### config.mk
export PLATFORM = asap7
export DESIGN_NAME = sdram_frame_arbiter_flat
export DESIGN_NICKNAME = d
export VERILOG_FILES = /design/src/rtl/sdram_arb_pkg.sv /design/src/rtl/sdram_frame_arbiter_if.sv /design/src/rtl/sdram_refresh_timer.sv /design/src/rtl/sdram_frame_arbiter.sv /design/src/flat_wrapper.sv
export SDC_FILE = /design/constraint.sdc
export NUM_CORES = 1
export LEC_CHECK = 0
export ABC_AREA = 0
export BUFFER_PORTS_ARGS = -buffer_cell BUFx4_ASAP7_75t_R
export CORE_MARGIN = 2
export CORE_UTILIZATION = 56
export CORNER = TC
export DETAILED_ROUTE_END_ITERATION = 16
export GPL_TIMING_DRIVEN = 0
export PLACE_DENSITY = 0.82
export SKIP_LAST_GASP = 1
export SYNTH_ARGS = -nofsm -noshare
export SYNTH_HDL_FRONTEND = slang
export SYNTH_SLANG_ARGS = --single-unit
### constraint.sdc
# times in ps, capacitances in fF
create_clock -name CLK -period 440 [get_ports CLK]
set_input_delay 44 -clock CLK [delete_from_list [all_inputs] [get_ports CLK]]
set_output_delay 44 -clock CLK [all_outputs]
set_load 1 [all_outputs]
### src/rtl/sdram_arb_pkg.sv
// Shared types and address layout for the SDRAM frame arbiter.
// SDRAM word address is {bank[1:0], row[12:0], col[8:0]}; bank[0] selects the ping-pong buffer.
package sdram_arb_pkg;

    typedef enum logic [2:0] {
        StIdle,
        StRefresh,
        StWrCmd,
        StWrData,
        StRdCmd,
        StRdData
    } state_e;

    localparam int unsigned BankWidth   = 2;
    localparam int unsigned RowWidth    = 13;
    localparam int unsigned ColWidth    = 9;
    localparam int unsigned OffsetWidth = RowWidth + ColWidth;
    localparam int unsigned AddrWidth   = BankWidth + OffsetWidth;

    localparam int unsigned DefaultFrameWords = 640 * 480;

    localparam logic BufIdx0 = 1'b0;
    localparam logic BufIdx1 = 1'b1;

    // The linear offset splits naturally into row (upper) and column (lower) bits.
    function automatic logic [AddrWidth-1:0] make_addr(input logic bank_sel,
                                                       input logic [OffsetWidth-1:0] offset);
        return {1'b0, bank_sel, offset};
    endfunction

endpackage

### src/rtl/sdram_frame_arbiter_if.sv
// Requester-side and SDRAM-controller-side signals of the frame arbiter.
// The slave modport is the arbiter's view; master is the surrounding system.
interface sdram_frame_arbiter_if #(
    parameter int unsigned PixelBitWidth     = 16,
    parameter int unsigned AddressWidthSDRAM = 24
);

    logic                         i_wr_req;
    logic                         i_wr_urgent;
    logic [PixelBitWidth-1:0]     i_wr_data;
    logic                         o_wr_pop;
    logic                         i_frame_start;
    logic                         i_rd_req;
    logic [PixelBitWidth-1:0]     o_rd_data;
    logic                         o_rd_valid;
    logic                         o_sdram_enable;
    logic                         o_sdram_read;
    logic                         o_sdram_refresh;
    logic [AddressWidthSDRAM-1:0] o_sdram_addr;
    logic [PixelBitWidth-1:0]     o_sdram_data;
    logic                         i_sdram_busy;
    logic                         i_sdram_valid_wr;
    logic                         i_sdram_valid_rd;
    logic [PixelBitWidth-1:0]     i_sdram_data;
    logic                         o_frame_valid;
    logic                         o_frame_drop;
    logic                         o_error;

    modport slave (
        input  i_wr_req, i_wr_urgent, i_wr_data, i_frame_start, i_rd_req,
        input  i_sdram_busy, i_sdram_valid_wr, i_sdram_valid_rd, i_sdram_data,
        output o_wr_pop, o_rd_data, o_rd_valid, o_sdram_enable, o_sdram_read,
        output o_sdram_refresh, o_sdram_addr, o_sdram_data,
        output o_frame_valid, o_frame_drop, o_error
    );

    modport master (
        output i_wr_req, i_wr_urgent, i_wr_data, i_frame_start, i_rd_req,
        output i_sdram_busy, i_sdram_valid_wr, i_sdram_valid_rd, i_sdram_data,
        input  o_wr_pop, o_rd_data, o_rd_valid, o_sdram_enable, o_sdram_read,
        input  o_sdram_refresh, o_sdram_addr, o_sdram_data,
        input  o_frame_valid, o_frame_drop, o_error
    );

endinterface

### src/rtl/sdram_refresh_timer.sv
// Free-running refresh interval counter with a sticky pending flag.
module sdram_refresh_timer #(
    parameter int unsigned Interval = 390
) (
    input  logic clk_i,
    input  logic rst_i,
    input  logic clear_i,
    output logic pending_o
);

    localparam int unsigned CntWidth = $clog2(Interval);
    localparam logic [CntWidth-1:0] CntLast = CntWidth'(Interval - 1);

    logic [CntWidth-1:0] cnt_q, cnt_d;
    logic                pend_q, pend_d;
    logic                expire;

    // An expiry while already pending just keeps the flag set; a new expiry beats a clear.
    always_comb begin
        expire = (cnt_q == CntLast);
        cnt_d  = expire ? '0 : cnt_q + CntWidth'(1);
        pend_d = expire | (pend_q & ~clear_i);
    end

    always_ff @(posedge clk_i) begin
        if (rst_i) begin
            cnt_q  <= '0;
            pend_q <= 1'b0;
        end else begin
            cnt_q  <= cnt_d;
            pend_q <= pend_d;
        end
    end

    assign pending_o = pend_q;

endmodule

### src/rtl/sdram_frame_arbiter.sv
// Shares one SDRAM controller between the capture writer, the previous-frame reader and
// refresh, and owns the ping-pong frame-buffer addressing.
module sdram_frame_arbiter
    import sdram_arb_pkg::*;
#(
    parameter int unsigned FrameWidth        = 640,
    parameter int unsigned FrameHeight       = 480,
    parameter int unsigned PixelBitWidth     = 16,
    parameter int unsigned BurstLength       = 8,
    parameter int unsigned AddressWidthSDRAM = 24,
    parameter int unsigned RefreshInterval   = 390,
    parameter int unsigned TimeoutCycles     = 64
) (
    input logic                  CLK,
    input logic                  RST,
    sdram_frame_arbiter_if.slave bus_io
);

    localparam int unsigned FrameWords = FrameWidth * FrameHeight;
    localparam int unsigned BeatWidth  = (BurstLength > 1) ? $clog2(BurstLength) : 1;
    localparam int unsigned TmoWidth   = $clog2(TimeoutCycles + 1);

    localparam logic [OffsetWidth-1:0] FrameEnd  = OffsetWidth'(FrameWords);
    localparam logic [OffsetWidth-1:0] BurstStep = OffsetWidth'(BurstLength);
    localparam logic [BeatWidth-1:0]   LastBeat  = BeatWidth'(BurstLength - 1);
    localparam logic [TmoWidth-1:0]    TmoLimit  = TmoWidth'(TimeoutCycles);

    state_e                   state_q, state_d;
    logic [OffsetWidth-1:0]   wr_ptr_q, wr_ptr_d, rd_ptr_q, rd_ptr_d, rd_next;
    logic                     wr_buf_q, wr_buf_d, rd_buf_q, rd_buf_d;
    logic                     last_rd_q, last_rd_d;
    logic [BeatWidth-1:0]     beat_q, beat_d;
    logic [TmoWidth-1:0]      tmo_q, tmo_d;
    logic                     frame_pend_q, frame_pend_d;
    logic                     frame_valid_q, frame_valid_d;
    logic                     frame_drop_q, frame_drop_d;
    logic                     error_q, error_d;
    logic [PixelBitWidth-1:0] rd_data_q, rd_data_d;
    logic                     rd_valid_q, rd_valid_d;

    logic refresh_pend, refresh_clr;
    logic wr_ok, rd_ok, strobe, in_data, frame_evt, frame_apply;

    sdram_refresh_timer #(
        .Interval (RefreshInterval)
    ) u_refresh_timer (
        .clk_i     (CLK),
        .rst_i     (RST),
        .clear_i   (refresh_clr),
        .pending_o (refresh_pend)
    );

    always_comb begin
        state_d       = state_q;
        wr_ptr_d      = wr_ptr_q;
        rd_ptr_d      = rd_ptr_q;
        wr_buf_d      = wr_buf_q;
        rd_buf_d      = rd_buf_q;
        last_rd_d     = last_rd_q;
        beat_d        = beat_q;
        tmo_d         = '0;
        frame_valid_d = frame_valid_q;
        frame_drop_d  = 1'b0;
        error_d       = error_q;
        rd_data_d     = rd_data_q;
        rd_valid_d    = 1'b0;
        refresh_clr   = 1'b0;
        strobe        = 1'b0;
        rd_next       = rd_ptr_q + BurstStep;

        bus_io.o_sdram_enable  = 1'b0;
        bus_io.o_sdram_read    = 1'b0;
        bus_io.o_sdram_refresh = 1'b0;
        bus_io.o_sdram_addr    = '0;
        bus_io.o_sdram_data    = '0;
        bus_io.o_wr_pop        = 1'b0;

        wr_ok = bus_io.i_wr_req && (wr_ptr_q < FrameEnd);
        rd_ok = bus_io.i_rd_req && frame_valid_q;

        unique case (state_q)
            StIdle: begin
                // Urgent writes jump the queue; otherwise the last grantee yields.
                if (refresh_pend) begin
                    state_d = StRefresh;
                end else if (wr_ok && (bus_io.i_wr_urgent || !rd_ok || last_rd_q)) begin
                    state_d   = StWrCmd;
                    last_rd_d = 1'b0;
                end else if (rd_ok) begin
                    state_d   = StRdCmd;
                    last_rd_d = 1'b1;
                end
            end
            StRefresh: begin
                if (!bus_io.i_sdram_busy) begin
                    bus_io.o_sdram_refresh = 1'b1;
                    refresh_clr            = 1'b1;
                    state_d                = StIdle;
                end
            end
            StWrCmd: begin
                bus_io.o_sdram_addr = AddressWidthSDRAM'(make_addr(wr_buf_q, wr_ptr_q));
                if (!bus_io.i_sdram_busy) begin
                    bus_io.o_sdram_enable = 1'b1;
                    beat_d                = '0;
                    state_d               = StWrData;
                end
            end
            StWrData: begin
                bus_io.o_sdram_addr = AddressWidthSDRAM'(make_addr(wr_buf_q, wr_ptr_q));
                bus_io.o_sdram_data = bus_io.i_wr_data;
                bus_io.o_wr_pop     = bus_io.i_sdram_valid_wr;
                strobe              = bus_io.i_sdram_valid_wr;
                if (strobe) begin
                    if (beat_q == LastBeat) begin
                        wr_ptr_d = wr_ptr_q + BurstStep;
                        beat_d   = '0;
                        state_d  = StIdle;
                    end else begin
                        beat_d = beat_q + BeatWidth'(1);
                    end
                end
            end
            StRdCmd: begin
                bus_io.o_sdram_read = 1'b1;
                bus_io.o_sdram_addr = AddressWidthSDRAM'(make_addr(rd_buf_q, rd_ptr_q));
                if (!bus_io.i_sdram_busy) begin
                    bus_io.o_sdram_enable = 1'b1;
                    beat_d                = '0;
                    state_d               = StRdData;
                end
            end
            StRdData: begin
                bus_io.o_sdram_read = 1'b1;
                bus_io.o_sdram_addr = AddressWidthSDRAM'(make_addr(rd_buf_q, rd_ptr_q));
                strobe              = bus_io.i_sdram_valid_rd;
                rd_valid_d          = strobe;
                if (strobe) begin
                    rd_data_d = bus_io.i_sdram_data;
                    if (beat_q == LastBeat) begin
                        rd_ptr_d = (rd_next == FrameEnd) ? '0 : rd_next;
                        beat_d   = '0;
                        state_d  = StIdle;
                    end else begin
                        beat_d = beat_q + BeatWidth'(1);
                    end
                end
            end
            default: state_d = StIdle;
        endcase

        in_data = (state_q == StWrData) || (state_q == StRdData);
        if (in_data && !strobe) begin
            if (tmo_q == TmoLimit) begin
                error_d = 1'b1;
                beat_d  = '0;
                state_d = StIdle;
            end else begin
                tmo_d = tmo_q + TmoWidth'(1);
            end
        end

        // Frame boundaries wait until no burst is in flight so pointers never move mid-burst.
        frame_evt    = bus_io.i_frame_start || frame_pend_q;
        frame_apply  = frame_evt && ((state_q == StIdle) || (state_q == StRefresh));
        frame_pend_d = frame_evt && !frame_apply;
        if (frame_apply) begin
            wr_ptr_d = '0;
            if (wr_ptr_q == FrameEnd) begin
                wr_buf_d      = rd_buf_q;
                rd_buf_d      = wr_buf_q;
                rd_ptr_d      = '0;
                frame_valid_d = 1'b1;
            end else begin
                frame_drop_d = 1'b1;
            end
        end
    end

    always_ff @(posedge CLK) begin
        if (RST) begin
            state_q       <= StIdle;
            wr_ptr_q      <= '0;
            rd_ptr_q      <= '0;
            wr_buf_q      <= BufIdx0;
            rd_buf_q      <= BufIdx1;
            last_rd_q     <= 1'b1;
            beat_q        <= '0;
            tmo_q         <= '0;
            frame_pend_q  <= 1'b0;
            frame_valid_q <= 1'b0;
            frame_drop_q  <= 1'b0;
            error_q       <= 1'b0;
            rd_data_q     <= '0;
            rd_valid_q    <= 1'b0;
        end else begin
            state_q       <= state_d;
            wr_ptr_q      <= wr_ptr_d;
            rd_ptr_q      <= rd_ptr_d;
            wr_buf_q      <= wr_buf_d;
            rd_buf_q      <= rd_buf_d;
            last_rd_q     <= last_rd_d;
            beat_q        <= beat_d;
            tmo_q         <= tmo_d;
            frame_pend_q  <= frame_pend_d;
            frame_valid_q <= frame_valid_d;
            frame_drop_q  <= frame_drop_d;
            error_q       <= error_d;
            rd_data_q     <= rd_data_d;
            rd_valid_q    <= rd_valid_d;
        end
    end

    assign bus_io.o_rd_data     = rd_data_q;
    assign bus_io.o_rd_valid    = rd_valid_q;
    assign bus_io.o_frame_valid = frame_valid_q;
    assign bus_io.o_frame_drop  = frame_drop_q;
    assign bus_io.o_error       = error_q;

endmodule

### src/flat_wrapper.sv
// flat-port wrapper written by rule: the top's interface ports become plain ports
module sdram_frame_arbiter_flat import sdram_arb_pkg::*;
#(
    parameter int unsigned FrameWidth        = 640,
    parameter int unsigned FrameHeight       = 480,
    parameter int unsigned PixelBitWidth     = 16,
    parameter int unsigned BurstLength       = 8,
    parameter int unsigned AddressWidthSDRAM = 24,
    parameter int unsigned RefreshInterval   = 390,
    parameter int unsigned TimeoutCycles     = 64
)
  (CLK, RST, bus_io_i_wr_req, bus_io_i_wr_urgent, bus_io_i_wr_data, bus_io_i_frame_start, bus_io_i_rd_req, bus_io_i_sdram_busy, bus_io_i_sdram_valid_wr, bus_io_i_sdram_valid_rd, bus_io_i_sdram_data, bus_io_o_wr_pop, bus_io_o_rd_data, bus_io_o_rd_valid, bus_io_o_sdram_enable, bus_io_o_sdram_read, bus_io_o_sdram_refresh, bus_io_o_sdram_addr, bus_io_o_sdram_data, bus_io_o_frame_valid, bus_io_o_frame_drop, bus_io_o_error);
  sdram_frame_arbiter_if #(.PixelBitWidth(PixelBitWidth), .AddressWidthSDRAM(AddressWidthSDRAM)) bus_io_i ();
  input logic CLK;
  input logic RST;
  input wire logic [$bits(bus_io_i.i_wr_req)-1:0] bus_io_i_wr_req;
  input wire logic [$bits(bus_io_i.i_wr_urgent)-1:0] bus_io_i_wr_urgent;
  input wire logic [$bits(bus_io_i.i_wr_data)-1:0] bus_io_i_wr_data;
  input wire logic [$bits(bus_io_i.i_frame_start)-1:0] bus_io_i_frame_start;
  input wire logic [$bits(bus_io_i.i_rd_req)-1:0] bus_io_i_rd_req;
  input wire logic [$bits(bus_io_i.i_sdram_busy)-1:0] bus_io_i_sdram_busy;
  input wire logic [$bits(bus_io_i.i_sdram_valid_wr)-1:0] bus_io_i_sdram_valid_wr;
  input wire logic [$bits(bus_io_i.i_sdram_valid_rd)-1:0] bus_io_i_sdram_valid_rd;
  input wire logic [$bits(bus_io_i.i_sdram_data)-1:0] bus_io_i_sdram_data;
  output wire logic [$bits(bus_io_i.o_wr_pop)-1:0] bus_io_o_wr_pop;
  output wire logic [$bits(bus_io_i.o_rd_data)-1:0] bus_io_o_rd_data;
  output wire logic [$bits(bus_io_i.o_rd_valid)-1:0] bus_io_o_rd_valid;
  output wire logic [$bits(bus_io_i.o_sdram_enable)-1:0] bus_io_o_sdram_enable;
  output wire logic [$bits(bus_io_i.o_sdram_read)-1:0] bus_io_o_sdram_read;
  output wire logic [$bits(bus_io_i.o_sdram_refresh)-1:0] bus_io_o_sdram_refresh;
  output wire logic [$bits(bus_io_i.o_sdram_addr)-1:0] bus_io_o_sdram_addr;
  output wire logic [$bits(bus_io_i.o_sdram_data)-1:0] bus_io_o_sdram_data;
  output wire logic [$bits(bus_io_i.o_frame_valid)-1:0] bus_io_o_frame_valid;
  output wire logic [$bits(bus_io_i.o_frame_drop)-1:0] bus_io_o_frame_drop;
  output wire logic [$bits(bus_io_i.o_error)-1:0] bus_io_o_error;
  assign bus_io_i.i_wr_req = bus_io_i_wr_req;
  assign bus_io_i.i_wr_urgent = bus_io_i_wr_urgent;
  assign bus_io_i.i_wr_data = bus_io_i_wr_data;
  assign bus_io_i.i_frame_start = bus_io_i_frame_start;
  assign bus_io_i.i_rd_req = bus_io_i_rd_req;
  assign bus_io_i.i_sdram_busy = bus_io_i_sdram_busy;
  assign bus_io_i.i_sdram_valid_wr = bus_io_i_sdram_valid_wr;
  assign bus_io_i.i_sdram_valid_rd = bus_io_i_sdram_valid_rd;
  assign bus_io_i.i_sdram_data = bus_io_i_sdram_data;
  assign bus_io_o_wr_pop = bus_io_i.o_wr_pop;
  assign bus_io_o_rd_data = bus_io_i.o_rd_data;
  assign bus_io_o_rd_valid = bus_io_i.o_rd_valid;
  assign bus_io_o_sdram_enable = bus_io_i.o_sdram_enable;
  assign bus_io_o_sdram_read = bus_io_i.o_sdram_read;
  assign bus_io_o_sdram_refresh = bus_io_i.o_sdram_refresh;
  assign bus_io_o_sdram_addr = bus_io_i.o_sdram_addr;
  assign bus_io_o_sdram_data = bus_io_i.o_sdram_data;
  assign bus_io_o_frame_valid = bus_io_i.o_frame_valid;
  assign bus_io_o_frame_drop = bus_io_i.o_frame_drop;
  assign bus_io_o_error = bus_io_i.o_error;
  sdram_frame_arbiter #(.FrameWidth(FrameWidth), .FrameHeight(FrameHeight), .PixelBitWidth(PixelBitWidth), .BurstLength(BurstLength), .AddressWidthSDRAM(AddressWidthSDRAM), .RefreshInterval(RefreshInterval), .TimeoutCycles(TimeoutCycles)) u_core (.CLK(CLK), .RST(RST), .bus_io(bus_io_i));
endmodule
# == After elaboration in Yosys (flattened, before gate mapping) ==
# Cells that the tools add are included.
# op_classes
reduce_logical,29
add_sub_neg,5
eq_ne,10
muxes,36
bitwise_logic,7
n_lt_le_gt_ge,1
# ops
cell,n
$mux W22,6
$mux W3,17
$pmux W23 S2,1
$add A22 B4 Y22 const B,2
$eq A22 B19 Y1 const B,2
$lt A22 B19 Y1 const B,1
$pmux W3 S6,1
$mux W16,1
$reduce_or A2 Y1,7
$add A9 B1 Y9 const B,1
$eq A3 B3 Y1 const B,3
$eq A9 B9 Y1 const B,1
$pmux W3 S3,1
$mux W1,8
$add A7 B1 Y7 const B,1
$eq A7 B7 Y1 const B,1
$eq A3 B2 Y1 const B,2
$logic_and A1 B1 Y1,6
$reduce_and A2 Y1,3
$reduce_and A3 Y1,2
$logic_or A1 B1 Y1,5
$not A1 Y1,5
$add A3 B1 Y3 const B,1
$eq A3 B1 Y1 const B,1
other kinds (7),9
# totals
in_bits,41
wordCells,104
regBits,91
output_inout_bits,64

# == Depth between registers and ports, before layout ==
# Gate-level depths: netlist of the first run.
# depth
ltp_word,10
ltp_mapped,8
mapped_depth_nobuf,6

# == Cells and area by module ==
# A second synthesis of the first run with hierarchy kept.
# hier_totals
cells_unflattened,512
hier_area_um2,65.085
# by_module_without_submodules
mod,area_per_inst_um2,n_inst,cells_each,seq_area_each_um2
sdram_frame_arbiter,58.830,1,467,22.745
sdram_refresh_timer,6.255,1,45,2.916

# == Worst setup path after synthesis of the first run ==
# No wires, ideal clock.
# synth_path
path_kind,flip-flop to flip-flop
startpoint,register u_core.rd_ptr_q[3]
endpoint,register u_core.rd_ptr_q[20]
required_time_ps,422.8
setup_time_ps,17.2
arrival_ps,334.8
path_buffers,0
period_less_slack_ps,352.0
stages_incl_launch_ff,7
slack_ps,88.0
cell_sequence,DFFHQNx1 OR5x1 OR5x1 OR5x1 OR3x1 XOR2x2 AND2x2
# synth_via
elab_chain_len,8
# synth_rtl
element,line_no,source
start: declaration,sdram_frame_arbiter.sv:29,"logic [OffsetWidth-1:0] wr_ptr_q, wr_ptr_d, rd_ptr_q, rd_ptr_d, rd_next;"
start signal: assignment,sdram_frame_arbiter.sv:199,rd_ptr_q <= rd_ptr_d;
$add A22 B4 Y22 *,sdram_frame_arbiter.sv:69,rd_next = rd_ptr_q + BurstStep;
$eq A22 B19 Y1,sdram_frame_arbiter.sv:141,rd_ptr_d = (rd_next == FrameEnd) ? '0 : rd_next;
$mux W22 *,sdram_frame_arbiter.sv:141,
$mux W22 *,sdram_frame_arbiter.sv:140,if (beat_q == LastBeat) begin
$mux W22 *,sdram_frame_arbiter.sv:138,if (strobe) begin
$mux W22 *,sdram_frame_arbiter.sv:81,unique case (state_q)
$mux W22,sdram_frame_arbiter.sv:169,if (wr_ptr_q == FrameEnd) begin
$mux W22 *,sdram_frame_arbiter.sv:167,if (frame_apply) begin
# Every way passes the cells marked *; elsewhere a longest branch is shown, timed or not.
# A chain may end at the register's enable or synchronous reset.

# == Worst setup path after layout of the first run ==
# layout_path
startpoint,register u_core.beat_q[1]
endpoint,register u_core.rd_ptr_q[11]
# layout_via
elab_chain_len,6
# layout_rtl
element,line_no,source
start: declaration,sdram_frame_arbiter.sv:32,"logic [BeatWidth-1:0] beat_q, beat_d;"
start signal: assignment,sdram_frame_arbiter.sv:203,beat_q <= beat_d;
$eq A3 B3 Y1 *,sdram_frame_arbiter.sv:140,
$mux W22 *,sdram_frame_arbiter.sv:140,
$mux W22 *,sdram_frame_arbiter.sv:138,
$mux W22 *,sdram_frame_arbiter.sv:81,
$mux W22,sdram_frame_arbiter.sv:169,
$mux W22 *,sdram_frame_arbiter.sv:167,
# Marks and branches as above.

==> results.md, run 1 <==
* Critical Path, Cell by Cell: OR3x1 -> OR5x1 -> BUFx2 -> OR3x1 -> OR3x1 -> XOR2x2 -> AND2x2
* Die area at 218.2 um^2
* Antenna Nets Post-Route at 0
* Final min period at 375.2 ps
* IO Pins at 105
* Rows at 39
* Post-CTS Resized at 0
* Crit path arrival time at 430 ps
* Root Driver: BUFx4
* Pre-antenna DRT Iters at 2
* Number of buffers added on ports at 102
* Outcome: finished, final reports clean
* WP data required at 494 ps
* Critical path endpoint category: flip-flop
* Main synth FF type: DFFHQNx1
* Net Switching at 0.1057 mW
* CP max stage delay at 72 ps
* CTS Sinks at 88
* Seq cells post-synth at 88
* Htree depth at 3
* Crit path kind: flip-flop to flip-flop
* Worst vdd ir at 3.211 mV
* Comb power frac at 9.2%
* Reg2reg start: u_core.beat_q[1]
* Warnings from Yosys at 1
* Die Wd at 14.77 um
* Final hold violations at 0
* First-pass GRT wire length at 2.199 mm
* Leakage at 83.76 nW
* Internal power at 0.3047 mW
* Clock latency at the later pin of the worst-skew pair at 65 ps
* Footprint of the multi-input gates at 34.85 um^2
* Slew @ Worst Pin at 71.14 ps
* Rel. slew slack at 77.77%
* Area delta synth->final at 22.22%
* TNS Setup at 0 ps
* M2 Routed Length at 569 um
* Core ar. at 112.6 um^2
* Sequential share of power at 58.3%
* Largest net degree at the start of global routing at 16
* Final design utilization at 70.53%
* Initial Utilization at 57.70%
* Max frequency at 2666 MHz
* Max clock buf depth at 2
* Worst setup SP type: flip-flop
* Via count at 4863
* DRC at 0
* Die height at 14.77 um
* Unrepaired setup endpoints after global routing: false
* M4 WL at 160 um
* Pwr per Cell Area at 5170 mW/mm^2
* Clock Power Share at 32.5%
* Number of cells after detailed placement at 685
* DR WL M3 at 638 um
* Worst Skew at 4.348 ps
* CP max stage cell: DFFHQNx1
* Critical path launch point: u_core.beat_q[1]
* Fin nets at 659
* Crit path buf inv count at 1
* Gr ovfl total at 0
* Avg WL per Cell at 2.010 um
* Sequential Area at 25.66 um^2
* Max cap viols at 0
* Mapped Area at 64.97 um^2
* DPL Wire Length at 1.128 mm
* Layout cell share with drive strength beyond 1 at 42.70%
* FFs w/ async S/R, synth at 0%
* Detailed Route Iter0 Violations at 117
* CP dominant cell by count: OR3x1
* Drt via density at 6.937
* CP Max Fanout at 10
* DP Area at 77.65 um^2
* Net Count, Synth at 546
* Hold Crit Class: primary input to flip-flop
* Hold Buf Count CTS at 0
* Post-Synthesis Cells at 505
* Fill cells at 603
* Antenna Cells at 0
* Setup violators final at 0
* CTS clk-pin slew, worst paths at 27 ps
* CTS buffer count at 9
* Final WL at 1.409 mm
* R2r setup slk at 65 ps
* Share of the cycle needed by the critical path after routing at 85.26%
* Placer Congestion at 0.5745
* TritonCTS clock tree: built
* Yosys cell types at 28
* GRT Total Usage at 7.725%
* Fin. max-slew vios at 0
* Crit path max-delay family: simple AND/OR/NAND/NOR gates
* Switching part of the total at 25.75%
* WHS at 3.479 ps
* Worst Hold Launch: RST
* Mean post-synth cell area at 0.1286 um^2
* Cell area after layout at 79.40 um^2
* Vias in the first global route at 4482
* Sequential share of the synthesized area at 39.50%
* Fin cells at 701
* Post-CTS Setup Inserts at 0
-- flip-flops by register name, indices dropped and copies added, names as in the netlist --
name and count:
u_core.rd_ptr_q 22, u_core.wr_ptr_q 19, u_core.bus_io.o_rd_data 16, u_core.u_refresh_timer.cnt_q 9, u_core.tmo_q 7, u_core.beat_q 3
u_core.state_q 3, u_core.bus_io.o_error 1, u_core.bus_io.o_frame_drop 1, u_core.bus_io.o_frame_valid 1, u_core.bus_io.o_rd_valid 1, u_core.frame_pend_q 1
u_core.last_rd_q 1, u_core.rd_buf_q 1, u_core.u_refresh_timer.pending_o 1, u_core.wr_buf_q 1
-- layer usage --
metal	part of all wire (%)	vias to the layer above	global-route usage [%]
M1	-	1948	-
M2	40	2582	18.28
M3	45	288	14.61
M4	11	45	2.851
M5	2.9	0	1.982
M6	0	0	0
M7	0	-	0
-- placed cells by master (no fill, tap or decap) --
| cell type | synthesis | routed |
|---|---|---|
| AO22x1 | 2 | 2 |
| AO32x1 | 3 | 3 |
| CKINVDCx5p33 | 0 | 1 |
| NAND3x1 | 1 | 1 |
| INVx1 | 51 | 51 |
| OA21x2 | 7 | 7 |
| AND4x1 | 12 | 12 |
| OR5x1 | 11 | 11 |
| BUFx4f | 0 | 1 |
| NOR2x1 | 9 | 9 |
| OR4x1 | 12 | 12 |
| XNOR2x2 | 7 | 7 |
| AND3x1 | 42 | 42 |
| AO221x1 | 1 | 1 |
| XOR2x2 | 17 | 17 |
| INVx3 | 0 | 4 |
| XNOR2x1 | 2 | 2 |
| OA211x2 | 21 | 21 |
| DFFHQNx1 | 88 | 88 |
| BUFx4 | 0 | 111 |
| OR3x1 | 31 | 31 |
| OR2x2 | 13 | 13 |
| OA31x2 | 1 | 1 |
| OAI22x1 | 20 | 20 |
| INVx5 | 0 | 1 |
| TIELOx1 | 1 | 1 |
| NAND2x1 | 43 | 43 |
| OAI21x1 | 12 | 12 |
| AND2x2 | 52 | 52 |
| BUFx2 | 30 | 30 |
| AO21x1 | 11 | 11 |
| AOI21x1 | 2 | 2 |
| NOR3x1 | 3 | 3 |
-- power by group through the flow --
stage / logic (mW) / registers (mW) / clock network, mW
floorplan: 0.0230 / 0.249 / 0
global placement: 0.0373 / 0.250 / 0
detailed placement: 0.0378 / 0.250 / 0
CTS: 0.0379 / 0.239 / 0.134
global route: 0.0397 / 0.239 / 0.141
finish: 0.0379 / 0.239 / 0.133
-- logic make-up after synthesis --
kind of cell,after synthesis,synth area share [%]
compound gates,80,14.86
xor+xnor,26,6.463
buf+inv,81,6.800
flops,88,39.50
other cells,1,0.06732
simple gates,229,32.32
-- cells in the mapped netlist, types with 3 or more instances --
cell type  instances  area [um^2]
OA211x2           21        2.449
XOR2x2            17        2.726
AND3x1            42        3.674
OR2x2             13        1.137
NOR2x1             9       0.7873
XNOR2x2            7        1.123
BUFx2             30        2.187
NAND2x1           43        3.762
INVx1             51        2.231
OA21x2             7       0.7144
DFFHQNx1          88        25.66
OAI21x1           12        1.400
AND2x2            52        4.549
OR5x1             11        1.283
OR3x1             31        2.712
AO21x1            11       0.9623
AO32x1             3       0.3499
AND4x1            12        1.225
OAI22x1           20        2.916
OR4x1             12        1.225
NOR3x1             3       0.4811
-- worst paths after layout --
kind | end | cells after the start
max reg2reg | u_core.rd_ptr_q[11] | 7
max | u_core.rd_ptr_q[11] | 7
min reg2reg | u_core.bus_io.o_frame_valid | 1
min | u_core.bus_io.o_frame_valid | 2
-- metrics by stage --
| stage | power [mW] | worst slack (ps) |
|---|---|---|
| 5_1_grt | 0.4197 | 53.70 |
| 3_5_place_dp | 0.2874 | 71.51 |
| 6_report | 0.4105 | 64.84 |
| 2_1_floorplan | 0.2723 | 88.03 |
| 4_1_cts | 0.4115 | 67.59 |
| 3_3_place_gp | 0.2869 | 72.25 |
-- cell type report --
type	instances	share of cell area [%]
tie	1	0.05509
timing repair buffer	102	13.11
clock buffer	10	1.304
clock inverter	6	0.8997
tap	78	2.864
sequential	88	32.32
inverter	51	2.809
buffer	30	2.754
multi-input combinational	335	43.89
Power figures use the tool's default switching activity.
==> run 2: changes to the inputs <==
CORE_UTILIZATION = 50   (was 56)
PLACE_DENSITY = 0.78   (was 0.82)
clock period = 310 ps   (was 440 ps; I/O delays follow)
==> results.md, run 2 (synthesis results as in run 1) <==
* Outcome: complete, but fails checks
* Failing checks: setup timing
* DP Area at 77.90 um^2 (+0.32%)
* Clock latency at the later pin of the worst-skew pair at 66 ps (about the same)
* Unrepaired setup endpoints after global routing: true
* Fin. max-slew vios at 0 (unchanged)
* Largest register FFs at 22 (unchanged)
* Crit path arrival time at 380 ps (-49 ps)
* First-pass GRT wire length at 2.422 mm (+10%)
* Pwr per Cell Area at 7213 mW/mm^2 (+40%)
* Final min period at 326.7 ps (-48.43 ps)
* Final design utilization at 69.67% (-0.85 points)
* DR WL M3 at 716 um (+12%)
* Layout cell share with drive strength beyond 1 at 49.93% (+7.2 points)
* Max Used Layer: M5
* Die area at 237.1 um^2 (+8.7%)
* Setup violators final at 19 (+19)
* Critical path endpoint category: flip-flop
* CTS Sinks at 88 (unchanged)
* Share of the cycle needed by the critical path after routing at 105.4% (+20 points)
* Die height at 15.40 um (+4.2%)
* Commonest cells after routing, fill and taps aside: BUFx4 (89), DFFHQNx1 (85), BUFx3 (56)
* WP data required at 364 ps (-131 ps)
* Worst setup SP type: flip-flop
* Core ar. at 125.5 um^2 (+11%)
* Reg2reg start: u_core.rd_ptr_q[3]
* DRC at 0 (unchanged)
* Most common cell after layout, fill and taps aside: BUFx4
* Worst Skew at 4.557 ps (+0.2093 ps)
* Area delta synth->final at 34.63%
* Max clock buf depth at 2 (unchanged)
* RR Endpoint: u_core.rd_ptr_q[19]
* Final WL at 1.554 mm (+10%)
* Largest Register: u_core.rd_ptr_q
* Final hold violations at 0 (unchanged)
* Avg WL per Cell at 2.000 um (-0.50%)
* Worst Hold Launch: bus_io_i_sdram_busy
* Hold EP: u_core.beat_q[1]
* Fin cells at 777 (+11%)
* M2 Routed Length at 625 um (+9.8%)
* Antenna Cells at 0 (unchanged)
* Final Worst Setup Slack at -16.73 ps (-81.57 ps)
* Pre-antenna DRT Iters at 4 (+2)
* Drt via density at 6.767 (-2.5%)
* CP Max Fanout at 3 (-7)
* Detailed Route Iter0 Violations at 163 (+39%)
* R2r setup slk at -17 ps (-82 ps)
* GRT Total Usage at 7.709% (-0.016 points)
* Vias in the first global route at 4826 (+7.7%)
* Antenna Nets Post-Route at 0 (unchanged)
* Number of cells after detailed placement at 689 (+0.58%)
* Max cap viols at 0 (unchanged)
* Via count at 5258 (+8.1%)
* Htree depth at 3 (unchanged)
* CTS buffer count at 9 (unchanged)
* Leakage at 101.1 nW (+21%)
* Slew @ Worst Pin at 62.44 ps (-8.705 ps)
* TritonCTS clock tree: built
* Gr ovfl total at 0 (unchanged)
* Max frequency at 3061 MHz (+15%)
* Rows at 41 (+5.1%)
* IO Pins at 105 (unchanged)
* Largest net degree at the start of global routing at 18 (+2)
* Initial Utilization at 51.75% (-6.0 points)
* Worst vdd ir at 3.323 mV (+3.5%)
* DPL Wire Length at 1.128 mm (about the same)
* Worst hold stages at 2 (unchanged)
* Placer Congestion at 0.5650 (-1.7%)
* Cell area after layout at 87.47 um^2 (+10%)
* Fill cells at 628 (+4.1%)
* Rel. slew slack at 80.49% (+2.7 points)
* CTS clk-pin slew, worst paths at 27 ps (about the same)
* Root Driver: BUFx4
* Crit path kind: flip-flop to flip-flop
* M4 WL at 154 um (-3.8%)
* Hold Crit Class: primary input to flip-flop
* Fin nets at 731 (+11%)
* Number of buffers added on ports at 102 (unchanged)
* Depth of the most critical reg-to-reg path at 7 (unchanged)
* Die Wd at 15.40 um (+4.2%)
==> run 2: cell types whose count changed in the layout (fill, tap and decap cells not counted), sizes merged <==
cell / change
BUF: +74
CKINVDC: -1
INV: -1
==> run 2: what timing repair did <==
item | in CTS | in global routing
gates cloned | 1 | 1
hold buffers | 17 | 1
resized for setup | 29 | 31
pin swaps | 20 | 19
endpoints found under the hold margin | 20 | 1
endpoints found under the setup margin | 59 | 43
setup buffers | 37 | 18
==> run 2: area by class of cell <==
cell class | instances | area, um^2 | share of cell area (%)
buffer | 27 | 2.522 | 2.884
clock buffer | 12 | 1.545 | 1.767
clock inverter | 4 | 0.4082 | 0.4667
inverter | 51 | 2.274 | 2.600
multi-input combinational | 335 | 35.08 | 40.11
sequential | 88 | 25.70 | 29.39
tap | 82 | 2.391 | 2.734
tie | 1 | 0.04374 | 0.05001
timing repair buffer | 177 | 17.50 | 20.00
==> run 2: metrics by stage <==
stage / total power, mW / setup TNS, ps / hold slack (ps) / setup WS, ps
after floorplan: 0.3865 / -291.3 / 50.40 / -39.82
after global placement: 0.4074 / -559.6 / 60.13 / -52.68
after detailed placement: 0.4081 / -581.8 / 61.74 / -55.00
after CTS: 0.6285 / -135.8 / 0.2617 / -18.14
after global routing: 0.6476 / -500.5 / 2.497 / -23.70
final: 0.6309 / -164.4 / 6.284 / -16.73
==> run 2: worst max path at each step <==
stage / endpoint / depth (start not counted) / from
2_1_floorplan: u_core.rd_ptr_q[20] / 6 / u_core.rd_ptr_q[3]
3_3_place_gp: u_core.rd_ptr_q[20] / 6 / u_core.rd_ptr_q[3]
3_5_place_dp: u_core.rd_ptr_q[20] / 6 / u_core.rd_ptr_q[3]
4_1_cts: u_core.rd_ptr_q[7] / 7 / u_core.beat_q[0]
5_1_grt: u_core.rd_ptr_q[11] / 7 / u_core.beat_q[0]
6_report: u_core.rd_ptr_q[19] / 7 / u_core.rd_ptr_q[3]
==> run 2: layer usage <==
| metal | up-vias | GRT usage [%] |
|---|---|---|
| M2 | 2793 | 17.87 |
| M7 | - | 0 |
| M4 | 54 | 2.650 |
| M6 | 0 | 0 |
| M5 | 0 | 2.955 |
| M3 | 318 | 14.30 |
| M1 | 2093 | - |
==> run 2: worst max-delay path, stage by stage (launching register included) <==
cell	delay (ps)
DFFHQNx2	66
OR5x1	52
OR5x1	57
BUFx3	25
OR2x2	27
OR5x1	47
NAND2x1	15
AND3x1	25
==> run 2: power breakdown <==
group | leakage, nW | total (mW) | switching (mW) | internal (mW)
Clock | 2.51 | 0.223 | 0.122 | 0.101
Sequential | 19.4 | 0.339 | 0.00255 | 0.337
Combinational | 79.1 | 0.0681 | 0.0302 | 0.0378
Total | 101 | 0.631 | 0.155 | 0.476
==> run 3: changes to the inputs <==
SYNTH_HIERARCHICAL = 1   (was unset)
SYNTH_MINIMUM_KEEP_SIZE = 0   (was unset)
==> results.md, run 3 <==
* Outcome: complete, but fails checks
* Failing checks: setup timing
* Largest Register: u_core/rd_ptr_q
* Worst Hold Launch: RST
* Fin cells at 778 (+0.13%)
* Leakage at 98.55 nW (-2.5%)
* Worst vdd ir at 3.490 mV (+5.0%)
* CTS clk-pin slew, worst paths at 28 ps (about the same)
* Mean post-synth cell area at 0.1271 um^2 (-1.2%)
* Clock latency at the later pin of the worst-skew pair at 66 ps (about the same)
* Reg2reg start: u_core/beat_q[2]
* Yosys cell types at 29 (+3.6%)
* Max clock buf depth at 2 (unchanged)
* Design Power at 0.6378 mW (+1.1%)
* Largest net degree at the start of global routing at 15 (-3)
* Final hold violations at 0 (unchanged)
* Yosys top cell area share at 39.43% (-0.071 points)
* Critical path endpoint category: flip-flop
* Antenna Nets Post-Route at 0 (unchanged)
* Rows at 41 (unchanged)
* CTS Sinks at 88 (unchanged)
* Placer Congestion at 0.5587 (-1.1%)
* Main synth FF type: DFFHQNx1
* TritonCTS clock tree: built
* Htree depth at 3 (unchanged)
* Detailed Route Iter0 Violations at 159 (-2.5%)
* Worst Skew at 4.835 ps (+0.2780 ps)
* Most instantiated cells after synthesis: DFFHQNx1 (88), INVx1 (59), AND3x1 (58)
* GRT Total Usage at 7.846% (+0.14 points)
* CTS buffer count at 9 (unchanged)
* Most common cell after layout, fill and taps aside: BUFx4
* Crit path kind: flip-flop to flip-flop
* R2r setup slk at -23 ps (-6 ps)
* Gr ovfl total at 0 (unchanged)
* TNS Setup at -91.39 ps (+73.02 ps)
* Commonest cells after routing, fill and taps aside: BUFx4 (105), DFFHQNx1 (85), AND3x1 (58)
* First-pass GRT wire length at 2.456 mm (+1.4%)
* Max frequency at 3003 MHz (-1.9%)
* Fin nets at 732 (+0.14%)
* DPL Wire Length at 1.156 mm (+2.5%)
* Final WL at 1.606 mm (+3.3%)
* Pwr per Cell Area at 7315 mW/mm^2 (+1.4%)
* Number of buffers added on ports at 103 (+0.98%)
* CP dominant cell by count: OR5x1
* Sequential share of the synthesized area at 39.43% (-0.071 points)
* Mapped Area at 65.09 um^2 (+0.18%)
* Via count at 5368 (+2.1%)
* Root Driver: BUFx4
* Seq cells post-synth at 88 (unchanged)
* DRC at 0 (unchanged)
* Hold Crit Class: primary input to flip-flop
* Avg WL per Cell at 2.064 um (+3.2%)
* CP max stage delay at 59 ps (-6 ps)
* Slew @ Worst Pin at 62.15 ps (-0.2882 ps)
* DP Area at 77.99 um^2 (+0.11%)
* Warnings from Yosys at 34 (+33)
* Share of the cycle needed by the critical path after routing at 107.4% (+2.0 points)
* Fin. max-slew vios at 0 (unchanged)
* IO Pins at 105 (unchanged)
* Vias in the first global route at 4879 (+1.1%)
* CP Max Fanout at 4 (+1)
* Cell taking the most area after synthesis: DFFHQNx1
* Pre-antenna DRT Iters at 4 (unchanged)
* Final min period at 333.0 ps (+6.232 ps)
* Die Wd at 15.41 um (about the same)
* Drt via density at 6.900 (+2.0%)
* Critical Path, Cell by Cell: OR3x2 -> OR5x1 -> OR5x1 -> OR5x1 -> XOR2x2 -> AND2x4
* Synth area leaders: DFFHQNx1 (39%), AND3x1 (7.8%), NAND2x1 (5.4%)
* Largest register FFs at 22 (unchanged)
* FFs w/ async S/R, synth at 0% (unchanged)
* Worst hold stages at 4 (+2)
* Unrepaired setup endpoints after global routing: true
* Cell area after layout at 87.19 um^2 (-0.32%)
* WP data required at 364 ps (about the same)
* Core ar. at 125.5 um^2 (unchanged)
* Max cap viols at 0 (unchanged)
* Hold EP: u_core/u_refresh_timer/cnt_q[5]
* Worst setup SP type: flip-flop
* CP max stage cell: DFFHQNx1
* Post-Synthesis Cells at 512 (+1.4%)
* Area delta synth->final at 33.96%
* Antenna Cells at 0 (unchanged)
* Die area at 237.4 um^2 (+0.14%)
* Die height at 15.41 um (about the same)
* Layout cell share with drive strength beyond 1 at 47.13% (-2.8 points)
* Most common cell in the netlist: DFFHQNx1
* Place WS at -68.27 ps (-13.27 ps)
* Number of cells after detailed placement at 697 (+1.2%)
* Initial Utilization at 51.85% (+0.093 points)
* Crit path arrival time at 387 ps (+7 ps)
* Setup violators final at 11 (-8)
* Final Worst Setup Slack at -22.97 ps (-6.232 ps)
* Net Count, Synth at 553 (+1.3%)
* Depth of the most critical reg-to-reg path at 6 (-1)
* RR Endpoint: u_core/wr_ptr_q[20]
* Rel. slew slack at 80.58% (+0.090 points)
## run 3: repair_timing
item / 4_1_cts / 5_1_grt
gates cloned: 1 / 0
pin swaps: 13 / 19
setup buffers: 35 / 12
hold buffers: 8 / 11
endpoints found under the hold margin: 8 / 11
resized for setup: 52 / 25
endpoints found under the setup margin: 67 / 57
## run 3: how the worst max path moves through the flow
stage	depth (start not counted)	to	start	slack, ps
2_1_floorplan	6	u_core/wr_ptr_q[20]	u_core/beat_q[1]	-45
3_3_place_gp	6	u_core/wr_ptr_q[20]	u_core/beat_q[1]	-64
3_5_place_dp	6	u_core/wr_ptr_q[20]	u_core/beat_q[1]	-68
4_1_cts	7	u_core/wr_ptr_q[20]	u_core/wr_ptr_q[7]	-26
5_1_grt	7	u_core/wr_ptr_q[20]	u_core/wr_ptr_q[7]	-27
6_report	6	u_core/wr_ptr_q[20]	u_core/beat_q[2]	-23
## run 3: area by class of cell
cell class                 instances  area (um^2)
tap                               82        2.391
clock inverter                     3       0.2479
sequential                        88        25.70
multi-input combinational        335        35.01
clock buffer                      13        1.560
tie                                1      0.04374
timing repair buffer             170        16.81
buffer                            27        2.697
inverter                          59        2.726
fill                             614        38.35
## run 3: stage by stage
step	hold WS [ps]	util [%]
after floorplan	25.71	-
after detailed placement	51.23	62.13
after CTS	0.004441	67.57
after global placement	50.98	62.13
after global routing	4.501	69.45
final	8.099	69.45
## run 3: report_power, final
part / total [mW] / internal (mW) / switching [mW]
registers: 0.340 / 0.338 / 0.00284
logic: 0.0841 / 0.0457 / 0.0383
clock network: 0.213 / 0.0956 / 0.118
total: 0.638 / 0.479 / 0.159
## run 3: critical path, delay by kind of cell (launching register included)
kind,cells,cell delay (ps)
DFF,1,59
xor gates and xnor gates,1,41
and+or+nand+nor,5,219
## run 3: cells by family (layout without fill, tap and decap cells)
group / after synthesis / after routing / share of synthesized area (%)
compound gates: 87 / 87 / 16.17
xor+xnor: 20 / 20 / 4.951
buf+inv: 88 / 272 / 7.213
flops: 88 / 88 / 39.43
other cells: 1 / 1 / 0.06720
simple gates: 228 / 228 / 32.17
## run 3: layer usage
| layer | wire length [um] | part of all wire, % | GRT usage [%] |
|---|---|---|---|
| M2 | 638 | 40 | 17.74 |
| M3 | 749 | 47 | 14.98 |
| M4 | 128 | 8.0 | 2.276 |
| M5 | 90 | 5.6 | 3.375 |
| M6 | 0 | 0 | 0 |
| M7 | 0 | 0 | 0 |
